## config.mk

```make
export PLATFORM = ihp-sg13g2
export DESIGN_NAME = challenge_sequencer_flat
export DESIGN_NICKNAME = d
export VERILOG_FILES = /design/src/rtl/challenge_sequencer_if.sv /design/src/rtl/challenge_sequencer.sv /design/src/flat_wrapper.sv
export SDC_FILE = /design/constraint.sdc
export NUM_CORES = 1
export LEC_CHECK = 0
export ABC_CLOCK_PERIOD_IN_PS = 1900
export BUFFER_PORTS_ARGS = -buffer_cell sg13g2_buf_4
export CORE_ASPECT_RATIO = 0.9
export CORE_UTILIZATION = 56
export CTS_CLUSTER_DIAMETER = 30
export DETAILED_ROUTE_END_ITERATION = 8
export PLACE_DENSITY = 0.95
export SYNTH_ARGS = -nofsm -noshare
export SYNTH_HDL_FRONTEND = slang
export SYNTH_SLANG_ARGS = --single-unit
```

## constraint.sdc

```tcl
create_clock -name clk -period 1.9 [get_ports clk]
set_input_delay 0.19 -clock clk [delete_from_list [all_inputs] [get_ports clk]]
set_output_delay 0.19 -clock clk [all_outputs]
set_load 0.02 [all_outputs]
```

## src/rtl/challenge_sequencer_if.sv

```systemverilog
// ============================================================================
// Module   : challenge_sequencer_if
// Purpose  : Trigger/response handshake between the sequencer and the mapping stage.
// Revision : 1.0
// ============================================================================
`default_nettype none

interface challenge_sequencer_if #(
    parameter int IN_WIDTH  = 128,
    parameter int OUT_WIDTH = 16
);
    logic                 mapTrigger;
    logic [IN_WIDTH-1:0]  mapChallenge;
    logic                 mapDone;
    logic [OUT_WIDTH-1:0] mapResponse;

    modport master (
        output mapTrigger,
        output mapChallenge,
        input  mapDone,
        input  mapResponse
    );

    modport slave (
        input  mapTrigger,
        input  mapChallenge,
        output mapDone,
        output mapResponse
    );
endinterface

`default_nettype wire

```

## src/rtl/challenge_sequencer.sv

```systemverilog
// ============================================================================
// Module   : challenge_sequencer
// Purpose  : Issues NUM_CHAL LFSR-derived challenges to a mapping stage and
//            collects its responses, with a per-challenge timeout.
// Revision : 1.0
// ============================================================================
`default_nettype none

module challenge_sequencer #(
    parameter int IN_WIDTH  = 128,
    parameter int OUT_WIDTH = 16,
    parameter int NUM_CHAL  = 8,
    parameter int TIMEOUT   = 31
) (
    input  wire logic                          clk,
    input  wire logic                          reset,
    input  wire logic                          start,
    input  wire logic [IN_WIDTH-1:0]           seed,
    output logic                               busy,
    output logic                               done,
    output logic                               error,
    output logic [NUM_CHAL*OUT_WIDTH-1:0]      respBits,
    output logic [$clog2(NUM_CHAL)-1:0]        chalIdx,
    challenge_sequencer_if.master              map_if
);

    localparam int c_IDX_W = $clog2(NUM_CHAL);
    localparam int c_TMR_W = $clog2(TIMEOUT + 1);

    // Feedback taps for x^128+x^126+x^101+x^99+1, kept relative to the MSB
    localparam int c_TAP_A = IN_WIDTH - 1;
    localparam int c_TAP_B = IN_WIDTH - 3;
    localparam int c_TAP_C = IN_WIDTH - 28;
    localparam int c_TAP_D = IN_WIDTH - 30;

    typedef enum logic [1:0] {
        S_IDLE   = 2'd0,
        S_ISSUE  = 2'd1,
        S_WAIT   = 2'd2,
        S_FINISH = 2'd3
    } state_t;

    state_t                        r_state;
    logic [c_TMR_W-1:0]            r_timer;
    logic [c_IDX_W-1:0]            r_idx;
    logic [IN_WIDTH-1:0]           r_chal;
    logic [NUM_CHAL*OUT_WIDTH-1:0] r_resp;
    logic                          r_trig;
    logic                          r_done;
    logic                          r_error;

    logic                          w_fb;
    logic [IN_WIDTH-1:0]           w_chal_next;
    logic [IN_WIDTH-1:0]           w_seed_load;
    logic                          w_last;
    logic                          w_timeout;

    assign w_fb        = r_chal[c_TAP_A] ^ r_chal[c_TAP_B] ^ r_chal[c_TAP_C] ^ r_chal[c_TAP_D];
    assign w_chal_next = {r_chal[IN_WIDTH-2:0], w_fb};
    // An all-zero seed would lock the LFSR at zero
    assign w_seed_load = (seed == '0) ? IN_WIDTH'(1) : seed;
    assign w_last      = (r_idx == c_IDX_W'(NUM_CHAL - 1));
    assign w_timeout   = (r_timer == c_TMR_W'(TIMEOUT));

    always_ff @(posedge clk or negedge reset) begin
        if (!reset) begin
            r_state <= S_IDLE;
            r_timer <= '0;
            r_idx   <= '0;
            r_chal  <= '0;
            r_resp  <= '0;
            r_trig  <= 1'b0;
            r_done  <= 1'b0;
            r_error <= 1'b0;
        end else begin
            r_trig <= 1'b0;
            r_done <= 1'b0;
            case (r_state)
                S_IDLE: begin
                    if (start) begin
                        r_chal  <= w_seed_load;
                        r_idx   <= '0;
                        r_resp  <= '0;
                        r_error <= 1'b0;
                        r_trig  <= 1'b1;
                        r_state <= S_ISSUE;
                    end
                end
                S_ISSUE: begin
                    r_timer <= '0;
                    r_state <= S_WAIT;
                end
                S_WAIT: begin
                    // A response on the final timer cycle still counts as on time
                    if (map_if.mapDone) begin
                        r_resp[32'(r_idx) * OUT_WIDTH +: OUT_WIDTH] <= map_if.mapResponse;
                        r_chal <= w_chal_next;
                        if (w_last) begin
                            r_done  <= 1'b1;
                            r_state <= S_FINISH;
                        end else begin
                            r_idx   <= r_idx + c_IDX_W'(1);
                            r_trig  <= 1'b1;
                            r_state <= S_ISSUE;
                        end
                    end else if (w_timeout) begin
                        r_error <= 1'b1;
                        r_done  <= 1'b1;
                        r_state <= S_FINISH;
                    end else begin
                        r_timer <= r_timer + c_TMR_W'(1);
                    end
                end
                S_FINISH: begin
                    r_state <= S_IDLE;
                end
                default: begin
                    r_state <= S_IDLE;
                end
            endcase
        end
    end

    assign busy                = (r_state != S_IDLE);
    assign done                = r_done;
    assign error               = r_error;
    assign respBits            = r_resp;
    assign chalIdx             = r_idx;
    assign map_if.mapTrigger   = r_trig;
    assign map_if.mapChallenge = r_chal;

endmodule

`default_nettype wire

```

## src/flat_wrapper.sv

```systemverilog
// flat-port wrapper written by rule: the top's interface ports become plain ports
module challenge_sequencer_flat 
#(
    parameter int IN_WIDTH  = 128,
    parameter int OUT_WIDTH = 16,
    parameter int NUM_CHAL  = 8,
    parameter int TIMEOUT   = 31
)
  (clk, reset, start, seed, busy, done, error, respBits, chalIdx, map_if_mapTrigger, map_if_mapChallenge, map_if_mapDone, map_if_mapResponse);
  challenge_sequencer_if #(.IN_WIDTH(IN_WIDTH), .OUT_WIDTH(OUT_WIDTH)) map_if_i ();
  input  wire logic clk;
  input  wire logic reset;
  input  wire logic start;
  input  wire logic [IN_WIDTH-1:0] seed;
  output logic busy;
  output logic done;
  output logic error;
  output logic [NUM_CHAL*OUT_WIDTH-1:0] respBits;
  output logic [$clog2(NUM_CHAL)-1:0] chalIdx;
  output wire logic [$bits(map_if_i.mapTrigger)-1:0] map_if_mapTrigger;
  output wire logic [$bits(map_if_i.mapChallenge)-1:0] map_if_mapChallenge;
  input wire logic [$bits(map_if_i.mapDone)-1:0] map_if_mapDone;
  input wire logic [$bits(map_if_i.mapResponse)-1:0] map_if_mapResponse;
  assign map_if_mapTrigger = map_if_i.mapTrigger;
  assign map_if_mapChallenge = map_if_i.mapChallenge;
  assign map_if_i.mapDone = map_if_mapDone;
  assign map_if_i.mapResponse = map_if_mapResponse;
  challenge_sequencer #(.IN_WIDTH(IN_WIDTH), .OUT_WIDTH(OUT_WIDTH), .NUM_CHAL(NUM_CHAL), .TIMEOUT(TIMEOUT)) u_core (.clk(clk), .reset(reset), .start(start), .seed(seed), .busy(busy), .done(done), .error(error), .respBits(respBits), .chalIdx(chalIdx), .map_if(map_if_i));
endmodule
```

; ---- Word-level counts from Yosys, hierarchy flattened
; Cells that the tools add are included.
[totals]
in_bits = 148
word_cells = 70
ff_bits = 269
output_inout_bits = 263
[op_classes]
addsub = 3
reduce_logical = 10
n_eq_ne = 12
muxes = 32
shifts = 2
bitwise_logic = 3
[ops]
columns = op, count
row1 = 2-to-1 mux 128 bit, 5
row2 = one-hot mux 128 bit (2 select lines), 2
row3 = bitwise mux 128 bit, 1
row4 = zero test 128 bit, 1
row5 = "variable shift 16 x 34 -> 128 bit, first input constant", 1
row6 = indexed part select 16 x 34 -> 128 bit, 1
row7 = negator 7 -> 34 bit, 1
row8 = 2-to-1 mux 1 bit, 10
row9 = 2-to-1 mux 5 bit, 2
row10 = "!= test 2 bit, second input constant", 5
row11 = one-hot mux 5 bit (2 select lines), 1
row12 = 2-to-1 mux 3 bit, 3
row13 = 2-to-1 mux 2 bit, 4
row14 = one-hot mux 2 bit (4 select lines), 1
row15 = AND reduction 4 bit, 2
row16 = one-hot mux 3 bit (2 select lines), 1
row17 = AND reduction 3 bit, 2
row18 = nonzero test 2 bit, 3
row19 = "adder 5 x 1 -> 5 bit, second input constant", 1
row20 = "equality test 5 bit, second input constant", 1
row21 = "equality test 2 bit, second input constant", 2
row22 = one-hot mux 1 bit (2 select lines), 2
row23 = "adder 3 x 1 -> 3 bit, second input constant", 1
row24 = "equality test 3 bit, second input constant", 1
row25 = 6 further kinds, 8

; ---- Logic depth before layout (Yosys ltp)
; Gate-level depths: netlist (run 1).
[logic_depth]
ltp_word = 5
ltp_mapped = 9
depth_no_buf = 5

; ---- Least setup slack after synthesis (run 1)
; Ideal clock, no wire load.
[synth_timing]
path_type = register -> register
from = register u_core.r_state[1]
to = register u_core.r_chal[99], in the netlist u_core.map_if.mapChallenge[99]
setup_ps = 122
path_slack_ps = 697
required_ps = 1778
stages_incl_launch_ff = 8
period_less_slack_ps = 1203
path_buffers = 4
t_arrival_ps = 1081
cell_sequence = dfrbpq_1 -> buf_8 -> nor2b_1 -> buf_4 -> buf_4 -> buf_1 -> mux2_1 -> mux2_1
[synth_via]
elab_chain_cells = 3
elab_cells_between_ends = 7
classes_between = eq/ne: 3 / mux: 1 / reduce/logical: 3
[synth_lines]
columns = element, line
row1 = "start, declared", challenge_sequencer.sv:43  ; state_t r_state;
row2 = "start signal, assigned", challenge_sequencer.sv:67  ; r_state <= S_IDLE;
row3 = "start signal, assigned", challenge_sequencer.sv:86  ; r_state <= S_ISSUE;
row4 = "start signal, assigned", challenge_sequencer.sv:91  ; r_state <= S_WAIT;
row5 = equality test 2 bit or zero test 2 bit (tied branches), challenge_sequencer.sv:78  ; case (r_state)
row6 = != test 2 bit (no source line) or nonzero test 2 bit (tied branches), --
row7 = AND reduction 3 bit (no source line), --
row8 = "end signal, assigned", challenge_sequencer.sv:81  ; r_chal <= w_seed_load;
row9 = "end signal, assigned", challenge_sequencer.sv:97  ; r_chal <= w_chal_next;
row10 = "end, declared", challenge_sequencer.sv:46  ; logic [IN_WIDTH-1:0] r_chal;
; Several ways; a longest one is shown, not always the timed one.
; A chain may end at the register's enable or synchronous reset.

; ---- Worst setup path in the final report (run 1)
[layout_timing]
from = input start
to = register u_core.r_chal[45], in the netlist u_core.map_if.mapChallenge[45]
[layout_via]
elab_chain_cells = 2
[layout_lines]
columns = element, line
row1 = "start, declared", flat_wrapper.sv:13  ; input wire logic start;
row2 = != test 2 bit (no source line), --
row3 = AND reduction 3 bit (no source line), --
; Every way passes these cells.

==> qor.yml, run 1 <==
ant_nets: 0
nets: 1723
gp_congestion: 0.626
power.total_mw: 28.1
synth.distinct_cells: 30
routed_wl_mm: 67.3
initial_utilization: 0.576
cts_buffers: 79
grt_pass1_vias: 11200
peakVddDrop_uv: 29000
worst-setup-path-type: "in -> reg"
fp.dieArea_um2: 55300
drive_gt1_frac: 0.342
die_w_um: 246
slew_violations: 0
grt_pass1_wl_mm: 97.2
final_common_cell: "buf_4"
rsz0062_at_grt: "false"
period_share: 0.931
cts.sinks: 269
startpoint_type: "input pin"
ys.flop_type: "dfrbpq_1"
cts_tree: "built"
setup_viol: 0
area_growth_syn_to_layout_pct: 46.1
ys_ff_latch: 269
maxCapViolCount: 0
top_usage_layer: "Metal2"
cp_data_arrival_time_ps: 2040
root_buffer: "buf_8"
utilization: 0.841
synth_fp_nets: 1161
ys_seq_area_frac: 0.588
grtUsagemetal4: 0.00952
place_inst: 1484
coreArea_um2: 38900
place_area_um2: 28400
cts_setup_buffers: 0
synthCells: 1013
io-pin-count: 411
layout_common_cells: "buf_4 (412), dfrbpq_1 (269), mux2_1 (254)"
layout_setup_ws_ps: 130
rrSetupSlack_ps: 150
port_buffers: 410
violations: "fanout limit"
use_metal2: 0.398
detail_route.wl_per_cell_um: 41.7
post-route-drc-count: 0
rows: 49
h-tree-depth: 4
power_density_nw_per_um2: 858
dieHeight_um: 225
dpl_worst_slack_ps: 181
first_pass_iters: 5
hold_violations: 0
p_leak_nw: 793
synth.avg_cell_area_um2: 22.1
relSlewSlack: 0.809
hp-class: "in -> reg"
clkLatencyLatePin_ps: 390
antenna_found_initial: 0
crit_required_ps: 2170
ys_warn_count: 1
setup_tns_ps: 0
stdcell_count: 1613
grt_max_degree: 17
nFillCells: 1060
synth_top_area_frac: 0.588
worst_setup_path_end_kind: "flip-flop"
post-route-min-period_ps: 1770
viasPerCell: 6.86
synth_area_leaders: "dfrbpq_1 (59%), mux2_1 (21%), a22oi_1 (5.5%)"
clock_skew_ps: 7.05
worstMarginPinSlew_ps: 480
overflow: 0
tapCellCount: 0
vias: 11100
dp_hpwl_mm: 47.5
whs_ps: 29.9
cts_max_path_buffers: 3
diodes: 0
grt.metal3_usage: 0.238
crit_fanout: 8
grtUsageTotal: 0.157
max_freq_mhz: 565
path_clk_slew_ps: 20
netlist_area_um2: 22400
status: "finished with violations"
final_area_um2: 32700
drt_iter0_markers: 963
drv_fanout: 1
yosys.area.top_type: "dfrbpq_1"
==> logic make-up (layout without fill, tap and decap cells) <==
| family | after synthesis | count (layout) | share of synthesized area |
|---|---|---|---|
| AOI/OAI and AO/OA | 158 | 158 | 0.0733 |
| xor gates and xnor gates | 4 | 4 | 0.00259 |
| buffers and inverters | 198 | 798 | 0.0757 |
| DFF | 269 | 269 | 0.588 |
| muxes | 254 | 254 | 0.206 |
| and+or+nand+nor | 130 | 130 | 0.0550 |
==> state kept, by name, indices dropped and copies added (netlist names) <==
signal,count
u_core.map_if.mapTrigger,1
u_core.r_state,2
u_core.r_timer,5
u_core.chalIdx,3
u_core.done,1
u_core.error,1
u_core.respBits,128
u_core.map_if.mapChallenge,128
==> critical path, stage by stage <==
cell,delay (ps)
dlygate4sd3_1,360
buf_4,100
nand2b_1,90
a21oi_1,310
buf_2,240
buf_1,250
buf_1,280
mux2_1,220
==> per-layer routing <==
metal   routed length, um  up-vias
Metal5                 95        -
Metal4               4010       18
Metal3              29300      595
Metal2              33900     5484
Metal1                  -     4976
==> synth_stat cells (all sizes together) (2+ instances only) <==
cell	number
a21o	2
a21oi	13
a22oi	114
and2	2
buf	79
dfrbpq	269
inv	119
mux2	254
nand2	45
nand2b	6
nand3	7
nand4	10
nor2	11
nor2b	2
nor3	5
nor4	36
o21ai	29
or2	3
xnor2	2
xor2	2
==> area by class of cell <==
class                           count  area, um^2  share of cell area
Multi-Input combinational cell    546        7550               0.230
Clock buffer                       92        3960               0.121
Clock inverter                     27         189             0.00576
Timing Repair Buffer              560        7230               0.221
Sequential cell                   269       13200               0.402
Inverter                          119         648              0.0198
==> report_power, final <==
part	internal, mW	switching, mW
sequential	10.1	1.13
clock	6.70	2.55
combinational	4.03	3.63
total	20.8	7.30
==> worst paths after layout <==
check,cells past startpoint,end,start
min reg2reg,1,u_core.r_timer[0],u_core.r_timer[0]
max,8,u_core.map_if.mapChallenge[45],start
max reg2reg,6,u_core.map_if.mapChallenge[45],u_core.r_state[1]
min in group asynchronous,1,u_core.chalIdx[1],reset
min,3,u_core.respBits[92],map_if_mapResponse[12]
max in group asynchronous,4,u_core.respBits[15],reset
==> repair_timing <==
item / CTS / global route
resized for setup: 0 / 0
endpoints found under the hold margin: 14 / 1
hold buffers: 9 / 1
Note: power is estimated with default switching activity, not from simulation.
==> run 2: changes to the inputs <==
Settings changed: ABC_AREA set to 1, CORE_UTILIZATION 56 to 57.
==> run 2 against run 1 <==
  * The run still ends with fanout limit unresolved
  * Highest routed layer unchanged
  * Count of clock-buffer cells in the layout is 19 higher
  * Clock power up 18%
  * Sequential power hardly changed
  * Routed wire length rose by 11%
  * Largest cell class unchanged
==> qor.yml, run 2 <==
status: "finished with violations"
violations: "fanout limit"
setup_tns_ps: 0
ys_ff_latch: 269
viasPerCell: 6.59
synth_top_area_frac: 0.554
initial_utilization: 0.585
cpMostUsedCell: "buf_1"
cts_max_path_buffers: 3
rsz0062_at_grt: "false"
synth.avg_cell_area_um2: 15.7
path_clk_slew_ps: 20
layout_common_cells: "buf_4 (411), nand2_1 (292), dfrbpq_1 (269)"
setup_viol: 0
place_inst: 2012
cts_buffers: 86
stdcell_count: 2168
clock_skew_ps: 13.1
worst_setup_path_end_kind: "flip-flop"
critPathSlowestCell: "a21oi_1"
rows: 50
ys_seq_area_frac: 0.554
cts_tree: "built"
dp_hpwl_mm: 51.2
synth.distinct_cells: 25
place_area_um2: 30000
yosys-top-cells-count: "nand2_1 (292), dfrbpq_1 (269), o21ai_1 (268)"
hold_violations: 0
nets: 2258
final_area_um2: 35200
cp_data_arrival_time_ps: 1990
final_common_cell: "buf_4"
power.total_mw: 30.5
post-synth-top-count-cell: "nand2_1"
area_growth_syn_to_layout_pct: 48.1
power_density_nw_per_um2: 865
synthCells: 1513
grtUsageTotal: 0.167
gp_congestion: 0.568
critical_path.max_stage_delay_ps: 240
io-pin-count: 411
crit_fanout: 8
hold_buffers: 9
drive_gt1_frac: 0.264
port_buffers: 410
worst-setup-path-type: "reg -> reg"
cts-resized-gates: 0
startpoint_type: "flip-flop"
die_w_um: 250
routed_wl_mm: 74.6
period_share: 0.923
post-route-min-period_ps: 1750
crit_required_ps: 2140
coreArea_um2: 40600
overflow: 0
grt_pass1_vias: 13500
h-tree-depth: 4
drv_fanout: 1
maxCapViolCount: 0
rrSetupSlack_ps: 150
cts_setup_buffers: 0
ys.flop_type: "dfrbpq_1"
tapCellCount: 0
max_freq_mhz: 570
clkLatencyLatePin_ps: 390
dieHeight_um: 229
grt_pass1_wl_mm: 108
root_buffer: "buf_8"
synth_fp_nets: 1661
ant_nets: 0
netlist_area_um2: 23800
ys_warn_count: 1
grt_max_degree: 17
antenna_found_initial: 0
detail_route.wl_per_cell_um: 34.4
worstMarginPinSlew_ps: 480
path_cells: "inv_4 > nor2_2 > buf_1 > o21ai_1 > a21oi_1 > buf_1 > buf_1 > nand3_1 > o21ai_1"
cts.sinks: 269
vias: 14300
fp.dieArea_um2: 57300
synth_area_leaders: "dfrbpq_1 (55%), o21ai_1 (10%), nand2_1 (8.9%)"
slew_violations: 0
diodes: 0
post-route-drc-count: 0
hp-class: "in -> reg"
first_pass_iters: 5
peakVddDrop_uv: 24100
yosys.area.top_type: "dfrbpq_1"
drt_iter0_markers: 1285
relSlewSlack: 0.809
p_leak_nw: 769
run 2: cells by family after synthesis:
group,share of synthesized area
multiplexers,0.0374
XOR/XNOR,0.00183
AND/OR/NAND/NOR,0.182
flip-flops,0.554
buffers and inverters,0.0867
AO/OA/AOI/OAI,0.138
run 2: layer usage:
layer	track usage	up-vias	routed length, um
Metal3	0.221	1001	28400
Metal4	0.0251	24	7830
Metal1	-	6354	-
Metal5	0	-	132
Metal2	0.447	6910	38300
run 2: cell type report:
| type | instances | area (um^2) |
|---|---|---|
| flip-flops and latches | 269 | 13200 |
| repair buffers | 603 | 7490 |
| clock inverters | 35 | 247 |
| clock buffers | 111 | 4770 |
| multi-input cells | 970 | 8550 |
| fillers | 1094 | 5410 |
| inverters | 180 | 996 |
run 2: critical path: cells and delay by family, from the launching register on:
family | cells | cell delay (ps)
DFF | 1 | 200
and+or+nand+nor | 2 | 250
AOI/OAI and AO/OA | 3 | 510
buffers and inverters | 4 | 640
run 2: metrics by stage:
| step | setup WS [ps] | hold WS [ps] | util |
|---|---|---|---|
| 2_1_floorplan | 718 | 261 | - |
| 3_3_place_gp | 401 | 270 | 0.739 |
| 3_5_place_dp | 327 | 274 | 0.739 |
| 4_1_cts | 183 | 0.915 | 0.866 |
| 5_1_grt | 24.9 | 0.481 | 0.867 |
| 6_report | 146 | 15.9 | 0.867 |
run 2: path summary, 6_finish.rpt:
path | from | endpoint | cells past startpoint
max in group asynchronous | reset | u_core.respBits[15] | 4
hold / removal | map_if_mapResponse[4] | u_core.respBits[20] | 3
setup / recovery | u_core.r_state[1] | u_core.respBits[127] | 9
hold reg to reg | u_core.r_timer[2] | u_core.r_timer[2] | 2
min in group asynchronous | reset | u_core.respBits[91] | 1
setup reg to reg | u_core.r_state[1] | u_core.respBits[127] | 9
run 2: where the power goes:
group	internal (mW)	switching, mW
combinational	3.29	5.05
sequential	10.2	0.981
clock	8.08	2.85
==> run 3: changes to the inputs <==
Settings changed: ABC_CLOCK_PERIOD_IN_PS 1900 to 1500, CORE_UTILIZATION 57 to 48, PLACE_DENSITY 0.95 to 0.9.
Clock period 1.9 ns to 1.5 ns, I/O delays scaled along.
==> run 3 against run 2 <==
  * The flow still finishes with violations (fanout limit)
  * First-iteration DRC count up 4.0%
  * Routed wire length down 4.1%
  * Setup slack worse by 51 ps
  * Global-route usage down 3.0 points
  * Count of clock-buffer cells in the layout down 2
  * Sequential power up 26%
  * Cell area up 2.7%
  * Cell count up 2.8%
  * Non-clock buffer count up 63
==> qor.yml, run 3 (synthesized netlist as in run 2, its figures left out) <==
routed_wl_mm: 71.5
period_share: 0.937
violations: "fanout limit"
slew_violations: 0
root_buffer: "buf_8"
startpoint_type: "flip-flop"
gp_congestion: 0.541
hold_violations: 0
post-route-drc-count: 0
rsz0062_at_grt: "false"
reg2reg_to: "u_core.map_if.mapChallenge[56]"
drt_iter0_markers: 1337
critical_path.max_stage_delay_ps: 200
cp_data_arrival_time_ps: 1670
detail_route.wl_per_cell_um: 32.1
clkPwrFrac: 0.352
stdcell_count: 2229
port_buffers: 410
diodes: 0
relSlewSlack: 0.838
p_sw_mw: 10.9
fp.dieArea_um2: 66400
ant_nets: 0
cts_max_path_buffers: 3
coreArea_um2: 48700
crit_fanout: 8
cp-startpoint: "u_core.r_state[1]"
viasPerCell: 6.26
cp-endpoint: "u_core.map_if.mapChallenge[56]"
h-tree-depth: 4
io-pin-count: 411
setup_viol: 0
max_freq_mhz: 711
drive_gt1_frac: 0.274
status: "finished with violations"
initial_utilization: 0.488
vias: 14000
cp.depth: 9
nets: 2324
grt_pass1_vias: 13300
tapCellCount: 0
power_density_nw_per_um2: 1070
p_leak_nw: 1210
cts_tree: "built"
maxCapViolCount: 0
combPwrFrac: 0.281
post-route-min-period_ps: 1410
setup_tns_ps: 0
cts.sinks: 269
rrSetupSlack_ps: 90
critPathSlowestCell: "buf_1"
crit_required_ps: 1760
p_seq_frac: 0.367
cp_top_family: "buffers and inverters"
antenna_found_initial: 0
grt_max_degree: 17
worst-setup-path-type: "reg -> reg"
hp-class: "in -> reg"
path_clk_slew_ps: 20
peakVddDrop_uv: 16400
rows: 55
cp.buffers_inverters: 5
grt_pass1_wl_mm: 105
clock_skew_ps: 12.4
drv_fanout: 1
worstMarginPinSlew_ps: 407
dieHeight_um: 246
internal-power_mw: 27.6
first_pass_iters: 5
place_inst: 2029
worst_setup_path_end_kind: "flip-flop"
layout_common_cells: "buf_4 (413), nand2_1 (292), o21ai_1 (268), dfrbpq_1 (268), inv_1 (196)"
final_common_cell: "buf_4"
rr_startpoint: "u_core.r_state[1]"
reg2reg_depth: 9
grtUsageTotal: 0.137
utilization: 0.743
overflow: 0
dp_hpwl_mm: 52.2
area_growth_syn_to_layout_pct: 52.1
die_w_um: 270
path_cells: "inv_4 > nor2_2 > buf_2 > buf_1 > buf_2 > buf_1 > mux2_1 > nand2_1 > o21ai_1"
clkLatencyLatePin_ps: 390
switching_share: 0.284
cts_buffers: 89
run 3: stage by stage:
step	setup slack (ps)	instance area (um^2)	power, mW	hold WS (ps)
after floorplan	318	23800	19.5	247
after global placement	170	30400	24.0	270
after detailed placement	77.6	30400	24.4	274
after CTS	29.3	36100	38.2	0.590
after global routing	13.4	36200	39.9	2.16
final	94.5	36200	38.5	18.3
run 3: per-layer routing:
| metal | track usage | up-vias | wire length, um |
|---|---|---|---|
| Metal1 | - | 6481 | - |
| Metal5 | 0 | - | 84 |
| Metal3 | 0.184 | 798 | 26900 |
| Metal2 | 0.372 | 6668 | 38300 |
| Metal4 | 0.0132 | 11 | 6270 |
run 3: layout make-up:
type	instances	area [um^2]
Clock buffer	109	4700
Clock inverter	35	234
Fill cell	1808	12500
Inverter	180	996
Multi-Input combinational cell	970	8550
Sequential cell	269	13200
Timing Repair Buffer	666	8520
run 3: worst min-delay path by stage:
stage                                 start                               to  slack [ps]  cells past startpoint
after global placement    u_core.r_timer[1]                u_core.r_timer[1]         270                      2
after floorplan                       reset                u_core.chalIdx[0]         250                      0
after CTS                          seed[36]   u_core.map_if.mapChallenge[36]         0.6                      4
after detailed placement  u_core.r_timer[1]                u_core.r_timer[1]         270                      2
final                             seed[127]  u_core.map_if.mapChallenge[127]          20                      3
after global routing               seed[86]   u_core.map_if.mapChallenge[86]           2                      4
run 3: tightest hold or removal path, cell delays in order:
cell and delay, ps:
buf_4 60, o21ai_1 90, a21oi_1 60
run 3: repair_timing:
action	4_1_cts	5_1_grt
endpoints found under the hold margin	91	1
hold buffers	48	1
setup buffers	0	7
resized for setup	0	19
endpoints found under the setup margin	0	72
run 3: power by group through the flow:
stage / clock network, mW / logic, mW / registers, mW
after floorplan: 0 / 4.51 / 15.0
after global placement: 0 / 9.95 / 14.1
after detailed placement: 0 / 10.3 / 14.1
after CTS: 13.5 / 10.6 / 14.1
after global routing: 13.9 / 11.7 / 14.3
final: 13.6 / 10.8 / 14.1
